Note: the PDK is modified. The flow below ran on ASAP7 with modified .lib files, in which the cells' delays, pin capacitances and power were randomly rescaled. The results are therefore not those of the original ASAP7. The other PDK files (.lef, .gds, wire RC) are unchanged.

**config.mk**
```make
export PLATFORM = asap7
export DESIGN_NAME = mem8x8_fsm_flat
export DESIGN_NICKNAME = d
export VERILOG_FILES = /design/src/rtl/mem8x8_pkg.sv /design/src/rtl/mem8x8_if.sv /design/src/rtl/mem8x8_fsm.sv /design/src/flat_wrapper.sv
export SDC_FILE = /design/constraint.sdc
export NUM_CORES = 1
export LEC_CHECK = 0
export ABC_AREA = 1
export BUFFER_PORTS_ARGS = -buffer_cell BUFx2_ASAP7_75t_R
export CAP_MARGIN = 20
export CORE_AREA = 1 1 5.1 5.3
export CORNER = TC
export DETAILED_ROUTE_END_ITERATION = 8
export DIE_AREA = 0 0 6.1 6.3
export PLACE_DENSITY = 0.35
export SETUP_SLACK_MARGIN = 30.0
export SLEW_MARGIN = 20
export SYNTH_ARGS = -nofsm -noshare
export SYNTH_HDL_FRONTEND = slang
export SYNTH_SLANG_ARGS = --single-unit
export TC_NLDM_LIB_FILES = /design/modified/asap7sc7p5t_AO_RVT_TT_nldm_211120.lib /design/modified/asap7sc7p5t_INVBUF_RVT_TT_nldm_220122.lib /design/modified/asap7sc7p5t_OA_RVT_TT_nldm_211120.lib /design/modified/asap7sc7p5t_SIMPLE_RVT_TT_nldm_211120.lib /design/modified/asap7sc7p5t_SEQ_RVT_TT_nldm_220123.lib
```
**constraint.sdc**
```tcl
# times in ps, capacitances in fF
create_clock -name clkPE -period 130 [get_ports clkPE]
set_input_delay 26 -clock clkPE [delete_from_list [all_inputs] [get_ports clkPE]]
set_output_delay 26 -clock clkPE [all_outputs]
set_load 1 [all_outputs]
```
**src/rtl/mem8x8_pkg.sv**
```systemverilog
// Shared types and constants for the 8x8 memory access controller.
// Holds the state encoding, the strobe levels and the per-state output decode.
package mem8x8_pkg;

  typedef enum logic [1:0] {
    IDLE     = 2'b00,
    READ     = 2'b01,
    READ_OUT = 2'b10,
    WRITE    = 2'b11
  } state_t;

  localparam logic RW_READ  = 1'b1;
  localparam logic RW_WRITE = 1'b0;

  function automatic logic valid_of(input state_t s);
    logic v;
    case (s)
      READ_OUT: v = 1'b1;
      default:  v = 1'b0;
    endcase
    return v;
  endfunction

  function automatic logic rw_of(input state_t s);
    logic r;
    case (s)
      WRITE:   r = RW_WRITE;
      default: r = RW_READ;
    endcase
    return r;
  endfunction

endpackage

```
**src/rtl/mem8x8_if.sv**
```systemverilog
// Control-pin bundle between the external memory pins and the access controller.
// The master drives the request; the slave returns the buffer enable and strobe.
interface mem8x8_if;
  logic sel;
  logic op;
  logic valid;
  logic rw;

  modport master (output sel, output op, input valid, input rw);
  modport slave  (input sel, input op, output valid, output rw);
endinterface

```
**src/rtl/mem8x8_fsm.sv**
```systemverilog
// Moore access controller sequencing single-word reads and writes of the 8x8 array.
// Outputs come straight from flops loaded with the decode of the next state.
module mem8x8_fsm
  import mem8x8_pkg::*;
(
  input  logic     clkPE,
  input  logic     rst_n,
  mem8x8_if.slave  bus
);

  state_t state_r;
  state_t next_s;
  logic   valid_r;
  logic   rw_r;

  // State register plus registered output decode
  always_ff @(posedge clkPE or negedge rst_n) begin
    if (!rst_n) begin
      state_r <= IDLE;
      valid_r <= 1'b0;
      rw_r    <= RW_READ;
    end else begin
      state_r <= next_s;
      valid_r <= valid_of(next_s);
      rw_r    <= rw_of(next_s);
    end
  end

  // Next-state logic; a read already started completes regardless of op
  always_comb begin
    next_s = IDLE;
    case (state_r)
      READ: begin
        if (bus.sel) begin
          next_s = READ_OUT;
        end else begin
          next_s = IDLE;
        end
      end
      IDLE, READ_OUT, WRITE: begin
        if (!bus.sel) begin
          next_s = IDLE;
        end else if (bus.op) begin
          next_s = WRITE;
        end else begin
          next_s = READ;
        end
      end
      default: next_s = IDLE;
    endcase
  end

  assign bus.valid = valid_r;
  assign bus.rw    = rw_r;

endmodule

```
**src/flat_wrapper.sv**
```systemverilog
// flat-port wrapper written by rule: the top's interface ports become plain ports
module mem8x8_fsm_flat import mem8x8_pkg::*;
  (clkPE, rst_n, bus_sel, bus_op, bus_valid, bus_rw);
  mem8x8_if bus_i ();
  input  logic clkPE;
  input  logic rst_n;
  input wire logic [$bits(bus_i.sel)-1:0] bus_sel;
  input wire logic [$bits(bus_i.op)-1:0] bus_op;
  output wire logic [$bits(bus_i.valid)-1:0] bus_valid;
  output wire logic [$bits(bus_i.rw)-1:0] bus_rw;
  assign bus_i.sel = bus_sel;
  assign bus_i.op = bus_op;
  assign bus_valid = bus_i.valid;
  assign bus_rw = bus_i.rw;
  mem8x8_fsm u_core (.clkPE(clkPE), .rst_n(rst_n), .bus(bus_i));
endmodule
```
**asap7_excerpts/config.mk**
```make
# Some lines of asap7/config.mk
# A value set with ?= is a default, which the design's own settings replace.
export DONT_USE_CELLS          = *x1p*_ASAP7* *xp*_ASAP7*
export DONT_USE_CELLS          += SDF* ICG*
export IO_PLACER_H             ?= M4
export IO_PLACER_V             ?= M5
export PLACE_DENSITY ?= 0.60
export MIN_ROUTING_LAYER       ?= M2
export MIN_CLK_ROUTING_LAYER   ?= M4
export MAX_ROUTING_LAYER       ?= M7
```
**asap7_excerpts/tech.lef**
```lef
# Some lines of asap7/lef/asap7_tech_1x_201209.lef
LAYER M2
  TYPE ROUTING ;
  DIRECTION HORIZONTAL ;
  WIDTH 0.018 ;
  PITCH 0.045 0.036 ;
END M2
LAYER M3
  TYPE ROUTING ;
  DIRECTION VERTICAL ;
  PITCH 0.036 ;
  WIDTH 0.018 ;
END M3
LAYER M4
  TYPE ROUTING ;
  DIRECTION HORIZONTAL ;
  PITCH 0.048 ;
  WIDTH 0.024 ;
END M4
LAYER M5
  TYPE ROUTING ;
  DIRECTION VERTICAL ;
  PITCH 0.048 ;
  WIDTH 0.024 ;
END M5
LAYER M6
  TYPE ROUTING ;
  DIRECTION HORIZONTAL ;
  PITCH 0.064 ;
  WIDTH 0.032 ;
END M6
LAYER M7
  TYPE ROUTING ;
  DIRECTION VERTICAL ;
  PITCH 0.064 ;
  WIDTH 0.032 ;
  TYPE ROUTING ;
  DIRECTION VERTICAL ;
END M7
# Some lines of asap7/lef/asap7sc7p5t_28_R_1x_220121a.lef
SITE asap7sc7p5t
  CLASS CORE ;
  SIZE 0.054 BY 0.270 ;
END asap7sc7p5t
```
**asap7_excerpts/setRC.tcl**
```tcl
# Some lines of asap7/setRC.tcl
# Resistance in kohm and capacitance in fF, per um of wire. Final timing uses extracted values instead.
set_layer_rc -layer M2 -resistance 4.62311E-02 -capacitance 1.84542E-01
set_layer_rc -layer M3 -resistance 3.63251E-02 -capacitance 1.53955E-01
set_layer_rc -layer M4 -resistance 2.03083E-02 -capacitance 1.89434E-01
set_layer_rc -layer M5 -resistance 1.93005E-02 -capacitance 1.71593E-01
set_layer_rc -layer M6 -resistance 1.18619E-02 -capacitance 1.76146E-01
set_layer_rc -layer M7 -resistance 1.25311E-02 -capacitance 1.47030E-01
set_wire_rc -signal -resistance 3.23151E-02 -capacitance 1.73323E-01
set_wire_rc -clock -resistance 5.13971E-02 -capacitance 1.44549E-01
```
**asap7_excerpts/modified/cells.lib**
```liberty
/* modified .lib: these are not the original PDK's values */
/* An excerpt, not the whole library; the values are the modified ones that the flow read. Cells:
   for some kinds of gate, the type with the most instances after synthesis of run 1. It also covers
   part of the worst setup path after layout of run 1. Delay tables are given for some arcs of that
   path, cut to the rows and columns near its slews and loads. Further tables are examples, with
   their first few index points only. All files have the units and conditions of the first.
   Everything else is left out. */
/* /design/modified/asap7sc7p5t_AO_RVT_TT_nldm_211120.lib (modified) */
library (asap7sc7p5t_AO_RVT_TT_nldm_211120) {
  delay_model : table_lookup;
  capacitive_load_unit (1,ff);
  leakage_power_unit : "1pW";
  time_unit : "1ps";
  voltage_unit : "1V";
  nom_voltage : 0.7;
  lu_table_template (delay_template_7x7_x1) {
    variable_1 : input_net_transition;
    variable_2 : total_output_net_capacitance;
  }
  power_lut_template (power_template_7x7_x1) {
    variable_1 : input_transition_time;
    variable_2 : total_output_net_capacitance;
  }
  cell (AOI21x1_ASAP7_75t_R) {
    area : 0.11664;
    leakage_power () {
      value : 170.125;
    }
    pin (Y) {
      direction : output;
      function : "(!A1 * !B) + (!A2 * !B)";
      max_capacitance : 23.04;
      timing () {
        related_pin : "A1";
        timing_sense : negative_unate;
        timing_type : combinational;
        cell_rise (delay_template_7x7_x1) {
          index_1 ("5, 10");
          index_2 ("0.36, 0.72, 1.44");
          values ( \
            "10.1155, 12.0072, 15.6422", \
            "11.6595, 13.5333, 17.19" \
          );
        }
      }
      internal_power () {
        related_pin : "B";
        when : "(!A1 * !A2)";
        rise_power (power_template_7x7_x1) {
          index_1 ("5, 10, 20");
          index_2 ("0.36, 0.72");
          values ( \
            "0.367803, 0.373526", \
            "0.359472, 0.36659", \
            "0.359092, 0.359004" \
          );
        }
      }
    }
    pin (A1) {
      direction : input;
      capacitance : 0.801014;
    }
    pin (A2) {
      direction : input;
      capacitance : 0.693568;
    }
    pin (B) {
      direction : input;
      capacitance : 0.816746;
    }
  }
}
/* /design/modified/asap7sc7p5t_INVBUF_RVT_TT_nldm_220122.lib (modified) */
library (asap7sc7p5t_INVBUF_RVT_TT_nldm_211120) {
  lu_table_template (delay_template_7x7_x1) {
    variable_1 : input_net_transition;
    variable_2 : total_output_net_capacitance;
  }
  cell (BUFx3_ASAP7_75t_R) {
    area : 0.08748;
    pin (Y) {
      direction : output;
      function : "A";
      max_capacitance : 92.16;
      timing () {
        related_pin : "A";
        timing_sense : positive_unate;
        timing_type : combinational;
        cell_rise (delay_template_7x7_x1) {
          index_1 ("10, 20");
          index_2 ("1.44, 2.88");
          values ( \
            "15.3972, 17.5528", \
            "18.3594, 20.4935" \
          );
        }
      }
    }
    pin (A) {
      direction : input;
      capacitance : 0.434417;
    }
  }
  cell (INVx1_ASAP7_75t_R) {
    area : 0.04374;
    leakage_power () {
      value : 81.3425;
    }
    pin (Y) {
      direction : output;
      function : "!A";
      max_capacitance : 46.08;
      timing () {
        related_pin : "A";
        timing_sense : negative_unate;
        timing_type : combinational;
        cell_rise (delay_template_7x7_x1) {
          index_1 ("20, 40");
          index_2 ("0.72, 1.44, 2.88");
          values ( \
            "11.1295, 14.6579, 20.318", \
            "15.0623, 19.8707, 27.1067" \
          );
        }
      }
    }
    pin (A) {
      direction : input;
      capacitance : 0.471145;
    }
  }
}
/* /design/modified/asap7sc7p5t_SIMPLE_RVT_TT_nldm_211120.lib (modified) */
library (asap7sc7p5t_SIMPLE_RVT_TT_nldm_211120) {
  lu_table_template (delay_template_7x7_x1) {
    variable_1 : input_net_transition;
    variable_2 : total_output_net_capacitance;
  }
  power_lut_template (power_template_7x7_x1) {
    variable_1 : input_transition_time;
    variable_2 : total_output_net_capacitance;
  }
  cell (NAND2x2_ASAP7_75t_R) {
    area : 0.1458;
    leakage_power () {
      value : 291.954;
    }
    pin (Y) {
      direction : output;
      function : "(!A) + (!B)";
      max_capacitance : 92.16;
      timing () {
        related_pin : "A";
        timing_sense : negative_unate;
        timing_type : combinational;
        cell_rise (delay_template_7x7_x1) {
          index_1 ("5, 10, 20");
          index_2 ("1.44, 2.88");
          values ( \
            "10.8234, 14.0113", \
            "12.6016, 15.746", \
            "16.4284, 19.6245" \
          );
        }
      }
    }
    pin (A) {
      direction : input;
      capacitance : 1.47998;
    }
    pin (B) {
      direction : input;
      capacitance : 1.57043;
    }
  }
  cell (NOR2x1_ASAP7_75t_R) {
    area : 0.08748;
    leakage_power () {
      value : 93.5516;
    }
    pin (Y) {
      direction : output;
      function : "(!A * !B)";
      max_capacitance : 46.08;
      timing () {
        related_pin : "A";
        timing_sense : negative_unate;
        timing_type : combinational;
        cell_rise (delay_template_7x7_x1) {
          index_1 ("5, 10, 20");
          index_2 ("0.72, 1.44, 2.88");
          values ( \
            "8.83134, 11.501, 16.7604", \
            "10.2621, 12.9529, 18.2395", \
            "12.5337, 15.5278, 20.8429" \
          );
        }
      }
      internal_power () {
        related_pin : "B";
        rise_power (power_template_7x7_x1) {
          index_1 ("5, 10");
          index_2 ("0.72, 1.44");
          values ( \
            "0.351245, 0.358129", \
            "0.340109, 0.350701" \
          );
        }
      }
    }
    pin (A) {
      direction : input;
      capacitance : 0.771047;
    }
    pin (B) {
      direction : input;
      capacitance : 0.783229;
    }
  }
  cell (TIEHIx1_ASAP7_75t_R) {
    area : 0.04374;
    leakage_power () {
      value : 2.06933;
    }
    pin (H) {
      direction : output;
      function : "1";
    }
  }
}
/* /design/modified/asap7sc7p5t_SEQ_RVT_TT_nldm_220123.lib (modified) */
library (asap7sc7p5t_SEQ_RVT_TT_nldm_220123) {
  lu_table_template (delay_template_7x7) {
    variable_1 : input_net_transition;
    variable_2 : total_output_net_capacitance;
  }
  power_lut_template (passive_power_template_7x1) {
    variable_1 : input_transition_time;
  }
  cell (DFFASRHQNx1_ASAP7_75t_R) {
    area : 0.37908;
    leakage_power () {
      value : 533.827;
    }
    pin (QN) {
      direction : output;
      function : "IQN";
      max_capacitance : 46.08;
      timing () {
        related_pin : "CLK";
        timing_sense : non_unate;
        timing_type : rising_edge;
        cell_fall (delay_template_7x7) {
          index_1 ("5, 10");
          index_2 ("0.72, 1.44");
          values ( \
            "70.627, 78.4796", \
            "72.9375, 80.8082" \
          );
        }
      }
    }
    pin (CLK) {
      direction : input;
      capacitance : 0.347174;
      internal_power () {
        when : "(!D * !RESETN * !SETN * !QN)";
        rise_power (passive_power_template_7x1) {
          index_1 ("5, 10");
          values ( \
            "0.411202, 0.406726" \
          );
        }
      }
    }
    pin (D) {
      direction : input;
      capacitance : 0.421259;
    }
    pin (RESETN) {
      direction : input;
      capacitance : 0.554842;
    }
    pin (SETN) {
      direction : input;
      capacitance : 0.809588;
    }
    ff (IQN,IQNN) {
      clear : "!SETN";
      clocked_on : "CLK";
      next_state : "!D";
      preset : "!RESETN";
    }
  }
}
```
The following results are with the modified .lib, not the original.
# --- Yosys cells after proc, flatten, opt, wreduce, memory -nomap -nowiden ---
# Index checks and enable logic that the tools add are counted.
op_classes:
  mux: 6
  eq_ne: 5
  reduce_logical: 2
op_table:
  columns: ["op", "n"]
  rows:
  - ["$eq 2x2->1 const B", 4]
  - ["$mux 2", 3]
  - ["$pmux 2 s2", 1]
  - ["$reduce_or 3->1", 1]
  - ["$eq 2x1->1 const B", 1]
  - ["$logic_not 2->1", 1]
  - ["$mux 1", 2]
totals:
  ff_bits: 4
  in_bits: 4
  elab_cells: 16

# --- Logic depth before layout (Yosys ltp) ---
# Gate-level depths: netlist of run 1.
logic_depth:
  depth_word: 5
  depth_mapped: 3

# --- Worst setup path before layout of run 1 ---
# Ideal clock, no wire load.
synth_path:
  path_type: "register to register"
  from: "register u_core.state_r[0]"
  to: "register u_core.state_r[1]"
  period_less_slack_ps: 144.5
  arrival_time_ps: 111.8
  setup_slack_ps: -14.5
  path_stages_with_launch: 4
  path_cell_list: "DFFASRHQNx1 -> INVx2 -> NAND2x2 -> AOI21x1"
synth_via:
  elab_chain_cells: 3
synth_rtl:
  columns: ["item", "line_no", "rtl"]
  rows:
  - ["start: declaration", "mem8x8_fsm.sv:11", "state_t state_r;"]
  - ["start signal: assignment", "mem8x8_fsm.sv:23", "state_r <= next_s;"]
  - ["$eq 2x2->1 / $logic_not 2->1 (equally long branches)", "mem8x8_fsm.sv:32", "case (state_r)"]
  - ["$reduce_or 3->1", "mem8x8_fsm.sv:32", null]
  - ["$pmux 2 s2 (*)", "mem8x8_fsm.sv:32", null]
  - ["named net u_core.next_s[1]", "mem8x8_fsm.sv:12", "state_t next_s;"]
# Mark *: on every way through the listed nets, which the timed path passes. The rest lies on a longest branch.

# --- Final worst setup path of run 1 ---
layout_path:
  from: "register u_core.valid_r (netlist: u_core.bus.valid)"
  to: "output port bus_valid"
layout_lines:
  columns: ["item", "line_no", "rtl"]
  rows:
  - ["start: declaration", "mem8x8_fsm.sv:13", "logic valid_r;"]
  - ["start signal: assignment", "mem8x8_fsm.sv:24", "valid_r <= valid_of(next_s);"]
  - ["end: declaration", "flat_wrapper.sv:9", "output wire logic [$bits(bus_i.valid)-1:0] bus_valid;"]
# No word-level cell between the ends.

# --- Cells and area after synthesis of run 1, for the excerpt's cell types ---
synth_cell_usage:
  columns: ["cell_type", "n", "area_um2"]
  rows:
  - ["DFFASRHQNx1", 4, 1.516]
  - ["INVx1", 3, 0.131]
  - ["AOI21x1", 2, 0.233]
  - ["NOR2x1", 2, 0.175]
  - ["NAND2x2", 1, 0.146]
  - ["TIEHIx1", 1, 0.044]
  - ["other types (2)", 3, 0.204]
  - ["total", 16, 2.449]

# --- Worst setup path after layout of run 1, arc by arc ---
# With extracted wires. A load is pins plus wire; the timer also models wire resistance, so a delay can differ from the table's value at that load.
layout_path_start:
  path_type: "register to output"
  launch_clock_arrival_ps: 28.6
layout_arcs:
  columns: ["cell_type", "arc", "edges", "wire_delay_in_ps", "input_slew_ps", "fanout", "output_load_fF", "arc_delay_ps", "out_arrival_ps"]
  rows:
  - ["DFFASRHQNx1", "CLK->QN", "rise->fall", 0.0, 7.7, 1, 0.58, 70.4, 99.0]
  - ["INVx1", "A->Y", "fall->rise", 0.1, 26.3, 1, 0.48, 11.1, 110.1]
  - ["BUFx3", "A->Y", "rise->rise", 0.0, 11.6, 1, 1.11, 15.4, 125.5]
layout_capture:
  arrival_time_ps: 125.6
  t_required_ps: 104.0
  setup_slack_ps: -21.6

The following results are with the modified .lib, not the original.
==> impl_metrics.ini, run 1 <==
[timing]
max_slew.worst_pin.slew_ps = 47.4
slew_viol_final = 0
grt_setup_unrepaired = true
max_slew_margin_pct = 85.2
setup_failing_eps_final = 6
final.period_utilization_pct = 117
finClkSkew_ps = 0.763
max_clock_freq_mhz = 6600
final_setup_slack_of_the_worst_path_ps = -21.6
hold_viol_final = 0
period_needed_ps = 152

[route]
drt_first_pass_iters = 1
routed_length_per_placed_instance_um = 0.627
wirelength_um = 37
viasPerCell = 2.69
vias = 159
remaining_drcs = 0
detail-route-antenna-nets = 0
drt_iter0_markers = 0

[floorplanning]
die_x_um = 6.10
start_util_pct = 14.9
core-area_um2 = 16.4
full_die_area_um2 = 38.4
rows = 15
dieHeight_um = 6.30
top_level_ports = 6

[setup_path]
worst_path_largest_cell_delay_ps = 70
critPathKind = flip-flop to output pin
worst_setup_path_end_kind = output pin
critPathSlowestCell = DFFASRHQNx1
regToRegSetupSlack_ps = -16
worst-endpoint-arrival_ps = 126
cell_chain_of_the_critical_path = INVx1 -> BUFx3
worstPathMaxFanout = 1
worst_ep_required_time_ps = 104
crit_path_start_kind = flip-flop

[logic_synthesis]
ys.warnings.count = 1
synth_seq_area_share_pct = 61.9
post_synth_inst_count = 16
syn-mean-instance-area_um2 = 0.153
synth_cell_area_um2 = 2.45
yosys.cell_types.count = 8
synth_seq_cells = 4

[placement]
portBuffers = 5
place_congestion = 0.457
dp_slack_ps = -21.5
place.detailed.hpwl_um = 31.9

[grt]
groute.usage.overall_pct = 1.73
grt_pass1_wl_um = 64
grt_max_degree = 5
globalRouteOverflowTotal = 0
grt_pass1_vias = 165

[run]
max_cap_viol_count = 0

[cts]
numClockSinks = 4
worst_setup_hold_path_clk_slew_ps = 8
htreeDepth = 1
cts.root.buffer_cell = BUFx2
cts_setup_buffers = 0
cts_max_path_buffers = 2
cts-buffers-inserted = 3
cts_tree = done
worstSkewPairLatency_ps = 29

[outcome]
status = finished with violations
violations = negative setup slack

[power_and_ir_drop]
total_power_divided_by_cell_area_nw_per_um2 = 24100
power.static_leakage_nw = 3.38
largest_voltage_drop_on_the_vdd_net_mv = 3.24

[worst_hold_path]
worstHoldPathType = primary input to async pin

[finish]
most_common_library_cell_in_the_layout_ignoring_fill_and_taps = BUFx2
drive_gt1_share_pct = 44.8
layout_common_cells = 8 x BUFx2, 4 x DFFASRHQNx1, 4 x TIEHIx1, 3 x INVx1
layout.core_utilization_pct = 25.7
diodes = 0
syn_to_final_growth_pct = 72.1
finalNetCount = 35
number_of_filler_instances_in_the_final_layout = 92
cells in the mapped netlist, drive strengths merged:
library cell	count	area, um2
NOR2	2	0.175
INV	5	0.248
AOI21	2	0.233
DFFASRHQN	4	1.52
TIEHI	1	0.0437
NAND2	2	0.233
repair_timing:
action                                  in CTS  in global routing
endpoints found under the hold margin        4                  0
endpoints found under the setup margin       6                  6
hold buffers                                 2                  0
gates resized for setup                      2                  0
pin swaps                                    2                  0
where the power goes:
| group | leakage (nW) | switching (W) | internal, W |
|---|---|---|---|
| Clock | 0.289 | 0.0000113 | 0.0000306 |
| Combinational | 1.82 | 0.00000532 | 0.00000669 |
| Sequential | 1.27 | 0.00000114 | 0.0000467 |
worst max-delay path, delay by kind of cell, from the launching register on:
| family | cells | cell delay, ps |
|---|---|---|
| buffers and inverters | 2 | 26 |
| flip-flops | 1 | 70 |
per-layer routing:
| metal | wire, um | track usage, % | vias up |
|---|---|---|---|
| M7 | 0 | 0 | - |
| M6 | 0 | 0 | 0 |
| M5 | 5 | 2.83 | 0 |
| M4 | 6 | 2.06 | 4 |
| M3 | 14 | 1.95 | 8 |
| M2 | 11 | 2.26 | 81 |
| M1 | - | - | 66 |
logic make-up (layout without fill, tap and decap cells):
logic type      after synthesis  count (layout)  synth area share (%)
compound gates                2               2                  9.52
buf+inv                       5              15                  10.1
simple gates                  4               4                  16.7
other cells                   1               4                  1.79
flops                         4               4                  61.9
cell type report:
class                   instances  area, um2  share of cell area (%)
repair buffers                  7      0.539                    12.8
flip-flops and latches          4       1.52                    36.0
multi-input cells               6      0.642                    15.2
well taps                      30      0.875                    20.8
inverters                       5      0.248                    5.88
tie cells                       4      0.175                    4.15
clock buffers                   3      0.219                    5.19
final timing paths:
kind                                      to         startpoint  depth (start not counted)
max reg2reg                u_core.state_r[1]  u_core.state_r[0]                          3
min in group clkPE          u_core.bus.valid            bus_sel                          3
min reg2reg                u_core.state_r[0]  u_core.state_r[0]                          2
min                        u_core.state_r[1]              rst_n                          3
max in group asynchronous      u_core.bus.rw              rst_n                          3
max                                bus_valid   u_core.bus.valid                          2
through the flow:
step	hold slack (ps)	area, um2	setup TNS (ps)	std cells	total power (W)
floorplan	-10.0	2.58	-36.4	19	0.0000546
global placement	10.3	3.82	-50.5	54	0.0000587
detailed placement	10.7	3.82	-59.9	54	0.0000589
CTS	5.16	4.21	-92.4	59	0.000102
global route	3.78	4.21	-117	59	0.000106
finish	5.07	4.21	-85.0	59	0.000102
sequential cells by signal (all words and copies together) (netlist names):
signal	flops
u_core.state_r	2
u_core.bus.rw	1
u_core.bus.valid	1
Power figures use the tool's default switching activity.
==> run 2, diff against run 1 <==
--- a/config.mk
+++ b/config.mk
@@ -6,7 +6,7 @@
 export NUM_CORES = 1
 export LEC_CHECK = 0
 export ABC_AREA = 1
-export BUFFER_PORTS_ARGS = -buffer_cell BUFx2_ASAP7_75t_R
+export BUFFER_PORTS_ARGS = -buffer_cell BUFx3_ASAP7_75t_R
 export CAP_MARGIN = 20
 export CORE_AREA = 1 1 5.1 5.3
 export CORNER = TC
The following results are with the modified .lib, not the original.
==> impl_metrics.ini, run 2 (synthesis gave the netlist of run 1 again) <==
[power_and_ir_drop]
largest_voltage_drop_on_the_vdd_net_mv = 4.33
power_frac_clock_pct = 40.1
total_switching_power_w = 0.0000166
pwr-share-comb_pct = 12.6
total_power_divided_by_cell_area_nw_per_um2 = 23800
swShare_pct = 16.4
power.static_leakage_nw = 3.53
pwr-share-seq_pct = 47.2
internal_power_w = 0.0000846

[timing]
max_slew_margin_pct = 84.9
hold_viol_final = 0
grt_setup_unrepaired = true
finClkSkew_ps = 0.522
slew_viol_final = 0
tns_ps = -79.7
final_setup_slack_of_the_worst_path_ps = -20.4
period_needed_ps = 150
max_slew.worst_pin.slew_ps = 48.2
final.period_utilization_pct = 116
setup_failing_eps_final = 6
max_clock_freq_mhz = 6650

[grt]
groute.usage.overall_pct = 1.35
grt_pass1_vias = 157
globalRouteOverflowTotal = 0
grt_pass1_wl_um = 58
grt_max_degree = 5

[placement]
place.detailed.instances = 54
place.detailed.hpwl_um = 31.8
portBuffers = 5
place_congestion = 0.457

[setup_path]
regToRegSetupSlack_ps = -15
critPathKind = flip-flop to output pin
worst_reg_to_reg_path_cell_count = 2
worstPathMaxFanout = 1
worstSetupEndpoint = bus_rw
worstReg2RegEnd = u_core.state_r[1]
setup.worst_path.start = u_core.bus.rw
critical_path.reg2reg.startpoint = u_core.state_r[1]
worst-endpoint-arrival_ps = 124
crit_path_start_kind = flip-flop
worst_ep_required_time_ps = 104
worst_setup_path_end_kind = output pin

[floorplanning]
top_level_ports = 6
core-area_um2 = 16.4
die_x_um = 6.10
full_die_area_um2 = 38.4
rows = 15
start_util_pct = 14.9
dieHeight_um = 6.30

[cts]
numClockSinks = 4
cts.root.buffer_cell = BUFx2
cts_max_path_buffers = 2
cts_tree = done
cts_setup_buffers = 0
worstSkewPairLatency_ps = 28
htreeDepth = 1
cts_resized = 0
cts-buffers-inserted = 3
worst_setup_hold_path_clk_slew_ps = 7

[run]
max_cap_viol_count = 0

[route]
vias = 154
wirelength_um = 34
routed_length_per_placed_instance_um = 0.576
remaining_drcs = 0
detail-route-antenna-nets = 0
drt_iter0_markers = 0
viasPerCell = 2.61
drt_first_pass_iters = 1

[finish]
layout.core_utilization_pct = 26.0
max_flop_register = u_core.state_r
finalNetCount = 35
diodes = 0
layout_common_cells = 5 x BUFx2, 5 x BUFx3, 4 x DFFASRHQNx1, 4 x TIEHIx1, 3 x INVx1
syn_to_final_growth_pct = 73.8
final_instance_count_without_filler_cells = 59
drive_gt1_share_pct = 44.8
max_ffs_per_register = 2

[outcome]
violations = negative setup slack
status = finished with violations

[worst_hold_path]
worstHoldPathType = primary input to async pin
-- run 2: cell types whose count changed in the layout (fill, tap and decap cells not counted) --
cell / delta
BUFx2: -3
BUFx3: +3
-- run 2: routing by layer --
metal	GRT usage (%)	wire (um)	up-vias
M1	-	-	66
M3	1.71	12	9
M2	2.26	13	77
M5	1.20	2	0
M7	0	0	-
M6	0	0	0
M4	1.83	5	2
-- run 2: power by group through the flow --
stage / registers, W / clock network [W] / logic, W
final: 0.0000478 / 0.0000406 / 0.0000128
after global routing: 0.0000479 / 0.0000424 / 0.0000135
after CTS: 0.0000478 / 0.0000413 / 0.0000129
after detailed placement: 0.0000483 / 0 / 0.0000118
after global placement: 0.0000483 / 0 / 0.0000117
after floorplan: 0.0000483 / 0 / 0.00000633
-- run 2: final cells by class --
type	count	area, um2
Clock buffer	3	0.219
Fill cell	89	12.1
Inverter	5	0.248
Multi-Input combinational cell	6	0.642
Sequential cell	4	1.52
Tap cell	30	0.875
Tie cell	4	0.175
Timing Repair Buffer	7	0.583
-- run 2: stage by stage --
step	power [W]	hold slack [ps]	setup slack, ps	instance area (um2)
after floorplan	0.0000546	-10.0	-12.6	2.58
after global placement	0.0000600	7.43	-18.4	3.89
after detailed placement	0.0000601	7.64	-21.8	3.89
after CTS	0.000102	4.46	-21.7	4.26
after global routing	0.000104	4.42	-24.6	4.26
final	0.000101	4.75	-20.4	4.26
-- run 2: timing repair --
| item | CTS | global route |
|---|---|---|
| endpoints found under the hold margin | 4 | 0 |
| setup endpoints to repair | 6 | 6 |
| hold buffers | 2 | 0 |
| pin swaps | 2 | 0 |
-- run 2: critical path: stages (launching register included) --
cell         delay, ps
DFFASRHQNx1         69
INVx1               11
BUFx3               16
-- run 2: how the worst min path moves through the flow --
| stage | start | slack, ps | endpoint |
|---|---|---|---|
| final | rst_n | 5 | u_core.bus.valid |
| after global routing | rst_n | 4 | u_core.bus.valid |
| after CTS | rst_n | 4 | u_core.bus.valid |
| after detailed placement | rst_n | 8 | u_core.bus.rw |
| after global placement | rst_n | 7 | u_core.bus.rw |
| after floorplan | rst_n | -10 | u_core.bus.rw |
